`src/rtl/mips_pkg.sv`:
```
// Shared opcodes, funct codes, ALU operation codes and FSM state
// encodings for the multicycle MIPS control unit.
package mips_pkg;

  localparam logic [5:0] OP_RTYPE = 6'b000000;
  localparam logic [5:0] OP_LW    = 6'b100011;
  localparam logic [5:0] OP_SW    = 6'b101011;
  localparam logic [5:0] OP_BEQ   = 6'b000100;
  localparam logic [5:0] OP_ADDI  = 6'b001000;
  localparam logic [5:0] OP_ORI   = 6'b001101;
  localparam logic [5:0] OP_J     = 6'b000010;

  localparam logic [5:0] F_ADD = 6'b100000;
  localparam logic [5:0] F_SUB = 6'b100010;
  localparam logic [5:0] F_AND = 6'b100100;
  localparam logic [5:0] F_OR  = 6'b100101;
  localparam logic [5:0] F_SLT = 6'b101010;
  localparam logic [5:0] F_SLL = 6'b000000;
  localparam logic [5:0] F_SRL = 6'b000010;

  typedef enum logic [3:0] {
    ALU_AND = 4'b0000,
    ALU_OR  = 4'b0001,
    ALU_ADD = 4'b0010,
    ALU_SUB = 4'b0110,
    ALU_SLT = 4'b0111,
    ALU_SLL = 4'b1000,
    ALU_SRL = 4'b1001
  } alu_op_e;

  typedef enum logic [3:0] {
    S_FETCH   = 4'd0,
    S_DECODE  = 4'd1,
    S_MEMADR  = 4'd2,
    S_MEMRD   = 4'd3,
    S_MEMWB   = 4'd4,
    S_MEMWR   = 4'd5,
    S_RTYPEEX = 4'd6,
    S_RTYPEWB = 4'd7,
    S_BEQEX   = 4'd8,
    S_IMMEX   = 4'd9,
    S_IMMWB   = 4'd10,
    S_JEX     = 4'd11
  } state_e;

  function automatic logic op_legal(logic [5:0] op);
    return op inside {OP_RTYPE, OP_LW, OP_SW, OP_BEQ,
                      OP_ADDI, OP_ORI, OP_J};
  endfunction

endpackage

```
`src/rtl/mips_aludec.sv`:
```
// R-type funct field to ALU operation decoder; unknown
// funct codes fall back to ADD.
module mips_aludec
  import mips_pkg::*;
(
  input  logic [5:0] funct,
  output logic [3:0] alucontrol
);

  always_comb begin
    alucontrol = ALU_ADD;
    unique case (funct)
      F_ADD:   alucontrol = ALU_ADD;
      F_SUB:   alucontrol = ALU_SUB;
      F_AND:   alucontrol = ALU_AND;
      F_OR:    alucontrol = ALU_OR;
      F_SLT:   alucontrol = ALU_SLT;
      F_SLL:   alucontrol = ALU_SLL;
      F_SRL:   alucontrol = ALU_SRL;
      default: alucontrol = ALU_ADD;
    endcase
  end

endmodule

```
`src/rtl/mips_controller.sv`:
```
// Multicycle MIPS control FSM: Moore decode of state, with the
// fetch-stage IR/PC loads qualified by the memory ready handshake.
module mips_controller
  import mips_pkg::*;
(
  input  logic       clk,
  input  logic       reset,
  input  logic [5:0] op,
  input  logic [5:0] funct,
  input  logic       memready,
  output logic       memread,
  output logic       memwrite,
  output logic       iord,
  output logic       irwrite,
  output logic       pcwrite,
  output logic       pcwriteCond,
  output logic [1:0] pcsource,
  output logic       alusrca,
  output logic [1:0] alusrcb,
  output logic [3:0] alucontrol,
  output logic       memtoreg,
  output logic       regdst,
  output logic       regwrite,
  output logic       illegal,
  output logic [3:0] state
);

  state_e     state_q;
  state_e     state_d;
  logic [3:0] funct_alu;
  logic       ir_en;
  logic       pc_en;
  logic       pcc_en;
  logic       rw_en;
  logic       mw_en;
  logic       ill_en;

  mips_aludec u_aludec (
    .funct      (funct),
    .alucontrol (funct_alu)
  );

  always_ff @(posedge clk or negedge reset) begin
    if (!reset) state_q <= S_FETCH;
    else        state_q <= state_d;
  end

  always_comb begin
    state_d = state_q;
    unique case (state_q)
      S_FETCH:   if (memready) state_d = S_DECODE;
      S_DECODE: begin
        unique case (op)
          OP_LW, OP_SW:    state_d = S_MEMADR;
          OP_RTYPE:        state_d = S_RTYPEEX;
          OP_BEQ:          state_d = S_BEQEX;
          OP_ADDI, OP_ORI: state_d = S_IMMEX;
          OP_J:            state_d = S_JEX;
          default:         state_d = S_FETCH;
        endcase
      end
      S_MEMADR:
        state_d = (op == OP_LW) ? S_MEMRD : S_MEMWR;
      S_MEMRD:   if (memready) state_d = S_MEMWB;
      S_MEMWB:   state_d = S_FETCH;
      S_MEMWR:   if (memready) state_d = S_FETCH;
      S_RTYPEEX: state_d = S_RTYPEWB;
      S_RTYPEWB: state_d = S_FETCH;
      S_BEQEX:   state_d = S_FETCH;
      S_IMMEX:   state_d = S_IMMWB;
      S_IMMWB:   state_d = S_FETCH;
      S_JEX:     state_d = S_FETCH;
      default:   state_d = S_FETCH;
    endcase
  end

  always_comb begin
    memread    = 1'b0;
    iord       = 1'b0;
    pcsource   = 2'b00;
    alusrca    = 1'b0;
    alusrcb    = 2'b00;
    alucontrol = ALU_ADD;
    memtoreg   = 1'b0;
    regdst     = 1'b0;
    ir_en      = 1'b0;
    pc_en      = 1'b0;
    pcc_en     = 1'b0;
    rw_en      = 1'b0;
    mw_en      = 1'b0;
    ill_en     = 1'b0;
    unique case (state_q)
      S_FETCH: begin
        memread = 1'b1;
        alusrcb = 2'b01;
        ir_en   = memready;
        pc_en   = memready;
      end
      S_DECODE: begin
        alusrcb = 2'b11;
        ill_en  = !op_legal(op);
      end
      S_MEMADR: begin
        alusrca = 1'b1;
        alusrcb = 2'b10;
      end
      S_MEMRD: begin
        memread = 1'b1;
        iord    = 1'b1;
      end
      S_MEMWB: begin
        rw_en    = 1'b1;
        memtoreg = 1'b1;
      end
      S_MEMWR: begin
        mw_en = 1'b1;
        iord  = 1'b1;
      end
      S_RTYPEEX: begin
        alusrca    = 1'b1;
        alucontrol = funct_alu;
      end
      S_RTYPEWB: begin
        rw_en  = 1'b1;
        regdst = 1'b1;
      end
      S_BEQEX: begin
        alusrca    = 1'b1;
        alucontrol = ALU_SUB;
        pcc_en     = 1'b1;
        pcsource   = 2'b01;
      end
      S_IMMEX: begin
        alusrca    = 1'b1;
        alusrcb    = 2'b10;
        alucontrol = (op == OP_ORI) ? ALU_OR : ALU_ADD;
      end
      S_IMMWB:   rw_en = 1'b1;
      S_JEX: begin
        pc_en    = 1'b1;
        pcsource = 2'b10;
      end
      default: ;
    endcase
  end

  // Enables are gated by reset so nothing commits while held in reset.
  assign irwrite     = ir_en  & reset;
  assign pcwrite     = pc_en  & reset;
  assign pcwriteCond = pcc_en & reset;
  assign regwrite    = rw_en  & reset;
  assign memwrite    = mw_en  & reset;
  assign illegal     = ill_en & reset;
  assign state       = state_q;

endmodule

```
`config.mk`:
```
export PLATFORM = asap7
export DESIGN_NAME = mips_controller
export DESIGN_NICKNAME = d
export VERILOG_FILES = /design/src/rtl/mips_pkg.sv /design/src/rtl/mips_aludec.sv /design/src/rtl/mips_controller.sv
export SDC_FILE = /design/constraint.sdc
export NUM_CORES = 1
export LEC_CHECK = 0
export BUFFER_PORTS_ARGS = -buffer_cell BUFx4_ASAP7_75t_R
export CORE_UTILIZATION = 30
export CORNER = BC
export CTS_CLUSTER_SIZE = 40
export DETAILED_ROUTE_END_ITERATION = 12
export GPL_TIMING_DRIVEN = 0
export PLACE_DENSITY = 0.63
export SLEW_MARGIN = 20
export SYNTH_ARGS = -nofsm -noshare
export SYNTH_HDL_FRONTEND = slang
export SYNTH_HIERARCHICAL = 1
export SYNTH_MINIMUM_KEEP_SIZE = 0
export SYNTH_SLANG_ARGS = --single-unit
```
`constraint.sdc`:
```
# times in ps, capacitances in fF
create_clock -name clk -period 260 [get_ports clk]
set_clock_uncertainty 15 [all_clocks]
set_input_delay 13 -clock clk [delete_from_list [all_inputs] [get_ports clk]]
set_output_delay 13 -clock clk [all_outputs]
set_load 2 [all_outputs]
```
==> impl_metrics.env, run 1 <==
export IMPL_die_area_um2=70.2
export IMPL_rows=23
export IMPL_synth_area_um2=12.2
export IMPL_fill_cells=230
export IMPL_grt_pass1_wl_um=489
export IMPL_ir_worst_vdd_mv=3.36
export IMPL_setup_tns_ps=0
export IMPL_min_path_type="in -> async"
export IMPL_via_count=1204
export IMPL_io_buffers=34
export IMPL_startpoint_type="register"
export IMPL_synth_warnings=33
export IMPL_ys_flop_type="DFFASRHQNx1"
export IMPL_cp_arrival_ps=187
export IMPL_syn_inst=114
export IMPL_tightest_slew_ps=42.7
export IMPL_finalMaxSlewViolations=0
export IMPL_drive_above_1_share_pct=48.7
export IMPL_max_freq_mhz=4650
export IMPL_largest_reg_flops=4
export IMPL_ios=38
export IMPL_min_period_ps=215
export IMPL_cts_root_buf="BUFx2"
export IMPL_die_w_um=8.38
export IMPL_grt_m3_usage_pct=11.0
export IMPL_gp_congestion=0.500
export IMPL_outcome="completed"
export IMPL_synthArstFlopShare_pct=100
export IMPL_first_global_vias=1129
export IMPL_multi_input_area_um2=9.00
export IMPL_globalRoute_busiestLayer="M2"
export IMPL_design_area_um2=17.5
export IMPL_first_iter_violations=19
export IMPL_clock_sinks=4
export IMPL_grt_max_degree=11
export IMPL_grtUsagem2_pct=11.7
export IMPL_gr_usage_all_layers_pct=5.31
export IMPL_clk_pin_slew_worst_paths_ps=7
export IMPL_crit_fanout=10
export IMPL_power_total_mw=0.295
export IMPL_gr_total_overflow=0
export IMPL_m4_usage_pct=1.44
export IMPL_yosysSeqAreaShare_pct=12.4
export IMPL_rsz0062_at_grt="false"
export IMPL_finalHoldViolCount=0
export IMPL_cts_tree="built"
export IMPL_fin_crit_sh_pct=82.8
export IMPL_cts_repair_resized=0
export IMPL_cts_buffer_depth=2
export IMPL_cap_violations=0
export IMPL_endpoint_kind="output port"
export IMPL_p_leak_nw=11.9
export IMPL_wl_per_cell_um=1.50
export IMPL_crit_type="reg -> out"
export IMPL_dr_pass1_iters=4
export IMPL_synth_cell_type_count=35
export IMPL_area_growth_pct=43.5
export IMPL_initial_core_util_pct=31.1
export IMPL_dp_hpwl_um=251
export IMPL_nets=173
export IMPL_final_cell_mix="BUFx4 (34), AND3x1 (15), AO21x1 (9)"
export IMPL_htree_levels=1
export IMPL_synth_area_per_cell_um2=0.107
export IMPL_numCtsBuffers=3
export IMPL_setup_viol=0
export IMPL_r2r_slack_ps=95
export IMPL_core_um2=39.2
export IMPL_ys_ff_latch=4
export IMPL_cp_data_required_time_ps=232
export IMPL_final_common_cell="BUFx4"
export IMPL_placed_area_um2=17.1
export IMPL_p_per_area_nw_per_um2=16900
export IMPL_regArea_um2=1.52
export IMPL_die_y_um=8.38
export IMPL_insertion_delay_ps=25
export IMPL_via_per_inst=5.96
export IMPL_ant_nets=0
export IMPL_reg2reg_depth=5
export IMPL_routed_wl_um=304
export IMPL_slew_headroom_pct=86.7
export IMPL_drc_errors=0
export IMPL_diodes=0
## synth_stat cells, drive strengths merged, types with 2 or more instances
master | number | area (um2)
AND5 | 2 | 0.233
OAI21 | 2 | 0.233
OR4 | 4 | 0.408
INV | 12 | 0.598
NAND3 | 2 | 0.321
AND4 | 6 | 0.612
OR3 | 5 | 0.437
BUF | 10 | 1.05
AND2 | 8 | 0.758
AND3 | 15 | 1.31
OA21 | 5 | 0.510
XNOR2 | 3 | 0.496
AO32 | 2 | 0.233
NAND2 | 3 | 0.262
OR2 | 3 | 0.262
OA211 | 2 | 0.233
DFFASRHQN | 4 | 1.52
NOR2 | 8 | 0.700
AO21 | 10 | 0.889
## cell type report
class | instances | area share, %
Tie cell | 4 | 0.999
Clock buffer | 3 | 1.25
Timing Repair Buffer | 36 | 20.6
Inverter | 12 | 3.41
Tap cell | 46 | 7.66
Buffer | 10 | 5.99
Sequential cell | 4 | 8.66
Multi-Input combinational cell | 87 | 51.4
## where the power goes
| group | switching, mW | internal [mW] |
|---|---|---|
| combinational | 0.113 | 0.129 |
| clock | 0.00837 | 0.0151 |
| sequential | 0.00299 | 0.0265 |
## critical path, cell delays in order (launching register included)
cell         delay (ps)
DFFASRHQNx1          41
BUFx6f               17
BUFx3                20
AND4x1               26
AND3x1               24
AO21x2               15
BUFx4                18
## layer usage
layer | routed length (um) | share of wire (%)
M7 | 0 | 0
M6 | 0 | 0
M5 | 15 | 4.9
M4 | 21 | 6.9
M3 | 150 | 49
M2 | 116 | 38
## path summary, 6_finish.rpt
kind,start,endpoint
min in group clk,op[1],state[3]$_DFFE_PN0P_
max in group asynchronous,reset,state[0]$_DFFE_PN0P_
hold reg to reg,state[2]$_DFFE_PN0P_,state[2]$_DFFE_PN0P_
setup reg to reg,state[1]$_DFFE_PN0P_,state[0]$_DFFE_PN0P_
setup / recovery,state[2]$_DFFE_PN0P_,alucontrol[0]
hold / removal,reset,state[2]$_DFFE_PN0P_
## kinds of logic after synthesis
kind of cell | synth area share, %
simple gates | 44.8
compound gates | 24.9
buf+inv | 13.5
flops | 12.4
xor+xnor | 4.06
other cells | 0.358
## what timing repair did
action                                 4_1_cts  5_1_grt
setup buffers                                0        0
hold buffers                                 2        0
endpoints found under the hold margin        4        0
setup endpoints to repair                    0        0
## stage by stage
stage / setup slack, ps / util [%] / hold slack [ps] / cells
after floorplan: 96.4 / - / -18.9 / 117
after global placement: 73.5 / 43.7 / 3.75 / 197
after detailed placement: 72.5 / 43.7 / 3.88 / 197
after CTS: 45.7 / 44.6 / 1.15 / 202
after global routing: 39.6 / 44.6 / 2.00 / 202
final: 44.8 / 44.6 / 1.37 / 202
Note: power is estimated with default switching activity, not from simulation.
==> inputs of run 2 (changes only) <==
--- a/config.mk
+++ b/config.mk
@@ -11,7 +11,7 @@
 export CTS_CLUSTER_SIZE = 40
 export DETAILED_ROUTE_END_ITERATION = 12
 export GPL_TIMING_DRIVEN = 0
-export PLACE_DENSITY = 0.63
+export PLACE_DENSITY = 0.64
 export SLEW_MARGIN = 20
 export SYNTH_ARGS = -nofsm -noshare
 export SYNTH_HDL_FRONTEND = slang
==> constraint.sdc (replaced) <==
# times in ps, capacitances in fF
create_clock -name clk -period 185 [get_ports clk]
set_clock_uncertainty 15 [all_clocks]
set_input_delay 9.25 -clock clk [delete_from_list [all_inputs] [get_ports clk]]
set_output_delay 9.25 -clock clk [all_outputs]
set_load 2 [all_outputs]
==> run 2 against run 1 <==
The flow now finishes with violations (negative setup slack). Worst setup slack worse by 54 ps. Core utilization grew 6.8 points. Hold slack better by 4.0 ps. Sequential share of layout area decreased by 1.1 points. Final cell count rose by 8.9%. Die area did not move. Flip-flop and latch count stayed put. Critical path depth unchanged. Via count rose by 9.0%. Combinational power is 90% higher. Largest cell class unchanged.
==> impl_metrics.env, run 2 (synthesis results as in run 1) <==
export IMPL_nets=191
export IMPL_cap_violations=0
export IMPL_clk_pin_slew_worst_paths_ps=7
export IMPL_rsz0062_at_grt="true"
export IMPL_failed_checks="negative setup slack"
export IMPL_place_ws_ps=2.20
export IMPL_crit_fanout=4
export IMPL_multi_input_area_um2=9.35
export IMPL_grt_max_degree=11
export IMPL_die_area_um2=70.2
export IMPL_cts_tree="built"
export IMPL_max_stage_delay_ps=41
export IMPL_crit_type="reg -> out"
export IMPL_startpoint_type="register"
export IMPL_rows=23
export IMPL_endpoint_kind="output port"
export IMPL_setup_viol=11
export IMPL_drc_errors=0
export IMPL_reg2reg_depth=7
export IMPL_largest_reg_flops=4
export IMPL_placed_area_um2=17.1
export IMPL_m4_length_um=33
export IMPL_insertion_delay_ps=25
export IMPL_htree_levels=1
export IMPL_wl_per_cell_um=1.51
export IMPL_setup_ws_ps=-9.55
export IMPL_p_per_area_nw_per_um2=26400
export IMPL_io_buffers=34
export IMPL_ir_worst_vdd_mv=5.23
export IMPL_numCtsBuffers=3
export IMPL_hold_end="state[3]$_DFFE_PN0P_"
export IMPL_final_cell_mix="BUFx4 (28), BUFx3 (15), AND3x1 (15)"
export IMPL_design_area_um2=20.2
export IMPL_die_w_um=8.38
export IMPL_regArea_um2=1.52
export IMPL_r2r_slack_ps=-0.4
export IMPL_final_common_cell="BUFx4"
export IMPL_critPathTopFamily="simple AND/OR/NAND/NOR gates"
export IMPL_area_growth_pct=65.2
export IMPL_gr_total_overflow=0
export IMPL_outcome="finished, violations left"
export IMPL_min_period_ps=195
export IMPL_cp_arrival_ps=170
export IMPL_r2r_end="state[2]$_DFFE_PN0P_"
export IMPL_core_um2=39.2
export IMPL_r2r_start="state[0]$_DFFE_PN0P_"
export IMPL_min_path_cells=4
export IMPL_ant_nets=0
export IMPL_power_total_mw=0.533
export IMPL_dr_pass1_iters=4
export IMPL_wl_m2_um=117
export IMPL_finalCoreUtilization_pct=51.4
export IMPL_holdCritStartpoint="op[3]"
export IMPL_fin_crit_sh_pct=105
export IMPL_slew_headroom_pct=88.4
export IMPL_gp_congestion=0.500
export IMPL_clock_sinks=4
export IMPL_dr_wl_m3_um=164
export IMPL_cts_buffer_depth=2
export IMPL_max_freq_mhz=5140
export IMPL_startpoint="state[2]$_DFFE_PN0P_"
export IMPL_p_leak_nw=15.3
export IMPL_path_cells="BUFx6f > BUFx12f > AND4x1 > AND3x1 > AO21x2 > BUFx6f"
export IMPL_first_iter_violations=14
export IMPL_finalHoldViolCount=0
export IMPL_min_path_type="in -> reg"
export IMPL_via_count=1312
export IMPL_ios=38
export IMPL_die_y_um=8.38
export IMPL_finalMaxSlewViolations=0
export IMPL_dp_hpwl_um=257
export IMPL_cp_data_required_time_ps=161
export IMPL_initial_core_util_pct=31.1
export IMPL_hold_ws_ps=5.42
export IMPL_fill_cells=214
export IMPL_via_per_inst=5.96
export IMPL_gr_usage_all_layers_pct=5.93
export IMPL_routed_wl_um=332
export IMPL_cp_common_cell="BUFx6f"
export IMPL_grt_pass1_wl_um=550
export IMPL_critPathBufInv=3
export IMPL_drive_above_1_share_pct=55.7
export IMPL_first_global_vias=1282
export IMPL_cts_root_buf="BUFx2"
export IMPL_tightest_slew_ps=37.1
export IMPL_diodes=0
export IMPL_slowest_stage="DFFASRHQNx1"
==> run 2: changes by cell type in the layout (fill, tap and decap cells not counted), sizes merged <==
cell / delta
BUF: +18
==> run 2: worst max-delay path by stage <==
stage | cells after the start | slack (ps) | end
4_1_cts | 6 | -10 | alucontrol[0]
3_5_place_dp | 6 | 2 | alucontrol[0]
5_1_grt | 6 | -16 | pcwrite
3_3_place_gp | 6 | 2 | alucontrol[0]
2_1_floorplan | 5 | 25 | alucontrol[0]
6_report | 6 | -10 | alucontrol[0]
==> run 2: final cells by class <==
cell class / instances / area share [%]
inverter: 12 / 3.04
tap: 46 / 6.65
multi-input combinational: 87 / 46.3
tie: 4 / 0.868
buffer: 10 / 7.16
sequential: 4 / 7.52
timing repair buffer: 54 / 27.3
clock buffer: 3 / 1.08
==> run 2: power breakdown <==
part / leakage [nW] / internal (mW) / total, mW / switching [mW]
Clock: 0.130 / 0.0213 / 0.0332 / 0.0119
Sequential: 0.422 / 0.0372 / 0.0411 / 0.00387
Combinational: 14.7 / 0.268 / 0.459 / 0.191
==> run 2: worst register-to-register path: cells and delay by family (launching register included) <==
kind	cells	stage delay (ps)
flip-flops	1	37
AND/OR/NAND/NOR	1	27
AO/OA/AOI/OAI	3	47
buffers and inverters	3	46
==> run 2: through the flow <==
step | instances | TNS [ps]
floorplan | 117 | 0
global placement | 197 | 0
detailed placement | 197 | 0
CTS | 217 | -49.7
global route | 220 | -110
finish | 220 | -55.8
==> run 2: per-layer routing <==
| metal | up-vias | part of all wire, % | track usage, % |
|---|---|---|---|
| M1 | 523 | - | - |
| M5 | 0 | 5.4 | 1.83 |
| M4 | 23 | 9.9 | 1.68 |
| M6 | 0 | 0 | 0 |
| M7 | - | 0 | 0 |
| M2 | 670 | 35 | 13.0 |
| M3 | 96 | 49 | 12.3 |
==> run 2: repair_timing <==
action,in CTS,in global routing
endpoints found under the hold margin,5,0
resized for setup,18,5
hold buffers,4,0
setup endpoints to repair,10,12
pin swaps,5,9
setup buffers,13,4
==> inputs of run 3 (changes only) <==
--- a/config.mk
+++ b/config.mk
@@ -11,7 +11,6 @@
 export CTS_CLUSTER_SIZE = 40
 export DETAILED_ROUTE_END_ITERATION = 12
 export GPL_TIMING_DRIVEN = 0
-export PLACE_DENSITY = 0.64
 export SLEW_MARGIN = 20
 export SYNTH_ARGS = -nofsm -noshare
 export SYNTH_HDL_FRONTEND = slang
==> run 3 against run 2 <==
The run still ends with negative setup slack unresolved. Critical path depth unchanged. Via count down 3.9%. Core utilization is 0.71 points lower. Die area did not move. Non-clock buffer count down 1. Flip-flop and latch count is the same. Global-route usage rose by 0.28 points. Register-to-register slack better by 4 ps. Final cell count down 0.45%. Highest routed layer unchanged.
==> impl_metrics.env, run 3 (synthesis results as in run 1) <==
export IMPL_clock_sinks=4
export IMPL_final_cell_mix="BUFx4 (28), AND3x1 (15), BUFx3 (14)"
export IMPL_rsz0062_at_grt="true"
export IMPL_rows=23
export IMPL_failed_checks="negative setup slack"
export IMPL_routed_wl_um=337
export IMPL_numCtsBuffers=3
export IMPL_dr_wl_m3_um=167
export IMPL_gp_congestion=0.471
export IMPL_nets=190
export IMPL_drive_above_1_share_pct=54.3
export IMPL_cts_tree="built"
export IMPL_max_freq_mhz=5140
export IMPL_drc_errors=0
export IMPL_die_w_um=8.38
export IMPL_hold_ws_ps=4.32
export IMPL_cts_root_buf="BUFx2"
export IMPL_wl_m2_um=121
export IMPL_path_cells="BUFx3 > INVx4 > AND4x1 > AND3x1 > AO21x2 > BUFx6f"
export IMPL_wl_per_cell_um=1.54
export IMPL_critPathTopFamily="simple AND/OR/NAND/NOR gates"
export IMPL_critPathBufInv=3
export IMPL_regArea_um2=1.52
export IMPL_setup_ws_ps=-9.72
export IMPL_cap_violations=0
export IMPL_grt_max_degree=11
export IMPL_startpoint_type="register"
export IMPL_p_per_area_nw_per_um2=26100
export IMPL_ir_worst_vdd_mv=5.11
export IMPL_max_stage_delay_ps=37
export IMPL_fin_crit_sh_pct=105
export IMPL_diodes=0
export IMPL_min_period_ps=195
export IMPL_endpoint_kind="output port"
export IMPL_dp_hpwl_um=265
export IMPL_m4_length_um=26
export IMPL_final_common_cell="BUFx4"
export IMPL_ios=38
export IMPL_finalMaxSlewViolations=0
export IMPL_initial_core_util_pct=31.1
export IMPL_tightest_slew_ps=35.9
export IMPL_gr_total_overflow=0
export IMPL_die_area_um2=70.2
export IMPL_outcome="finished, violations left"
export IMPL_cp_data_required_time_ps=161
export IMPL_fill_cells=210
export IMPL_via_count=1261
export IMPL_largest_reg_flops=4
export IMPL_gr_usage_all_layers_pct=6.20
export IMPL_ant_nets=0
export IMPL_first_iter_violations=27
export IMPL_core_um2=39.2
export IMPL_multi_input_area_um2=9.23
export IMPL_io_buffers=34
export IMPL_crit_fanout=6
export IMPL_die_y_um=8.38
export IMPL_finalHoldViolCount=0
export IMPL_cp_arrival_ps=170
export IMPL_clk_pin_slew_worst_paths_ps=7
export IMPL_grt_pass1_wl_um=556
export IMPL_via_per_inst=5.76
export IMPL_slowest_stage="DFFASRHQNx1"
export IMPL_crit_type="reg -> out"
export IMPL_cts_buffer_depth=2
export IMPL_setup_viol=9
export IMPL_insertion_delay_ps=25
export IMPL_finalCoreUtilization_pct=50.7
export IMPL_slew_headroom_pct=88.8
export IMPL_area_growth_pct=63.0
export IMPL_dr_pass1_iters=2
export IMPL_first_global_vias=1224
export IMPL_p_leak_nw=15.0
export IMPL_min_path_type="in -> reg"
export IMPL_highest_layer="M5"
export IMPL_htree_levels=1
==> run 3: cell types whose count changed in the layout (fill, tap and decap cells not counted), sizes merged <==
cell  delta
BUF      -1
==> run 3: final timing paths <==
| path | startpoint | end | slack [ps] | depth (start not counted) |
|---|---|---|---|---|
| max | state[0]$_DFFE_PN0P_ | alucontrol[0] | -10 | 6 |
| min | op[3] | state[3]$_DFFE_PN0P_ | 4 | 4 |
| max reg2reg | state[1]$_DFFE_PN0P_ | state[2]$_DFFE_PN0P_ | 3 | 6 |
| min reg2reg | state[2]$_DFFE_PN0P_ | state[2]$_DFFE_PN0P_ | 53 | 3 |
| max in group asynchronous | reset | state[2]$_DFFE_PN0P_ | 133 | 4 |
| min in group asynchronous | reset | state[3]$_DFFE_PN0P_ | 9 | 4 |
==> run 3: where the power goes <==
part | switching, mW | internal [mW]
Combinational | 0.185 | 0.257
Clock | 0.0132 | 0.0213
Sequential | 0.00407 | 0.0372
Total | 0.203 | 0.315
==> run 3: timing repair <==
item                                    4_1_cts  5_1_grt
hold buffers                                  4        0
endpoints found under the setup margin       10       14
setup buffers                                11        3
endpoints found under the hold margin         5        0
gates resized for setup                      18        3
gates cloned                                  1        0
pin swaps                                     6        5
==> run 3: final cells by class <==
class	count	share of cell area [%]
Buffer	10	7.04
Tap cell	46	6.74
Tie cell	4	0.880
Inverter	12	3.08
Timing Repair Buffer	53	27.1
Clock buffer	3	1.10
Sequential cell	4	7.62
Multi-Input combinational cell	87	46.4
==> run 3: through the flow <==
stage | setup TNS (ps) | worst slack, ps | total power [mW] | instances | area, um2
2_1_floorplan | 0 | 25.2 | 0.280 | 117 | 12.3
3_3_place_gp | 0 | 2.22 | 0.382 | 197 | 17.1
3_5_place_dp | 0 | 2.45 | 0.383 | 197 | 17.1
4_1_cts | -57.8 | -9.78 | 0.497 | 216 | 19.6
5_1_grt | -122 | -16.9 | 0.536 | 219 | 19.9
6_report | -57.2 | -9.72 | 0.518 | 219 | 19.9
==> run 3: per-layer routing <==
metal  up-vias  track usage, %
M3          68            12.8
M1         520               -
M7           -               0
M5           0            3.02
M4          23            1.38
M6           0               0
M2         650            13.1
==> run 3: worst register-to-register path, stage by stage (launching register included) <==
cell and delay (ps):
DFFASRHQNx1 45, BUFx3 20, BUFx3 14, XNOR2x1 17
OR4x1 31, NAND2x1 9, OA22x2 16
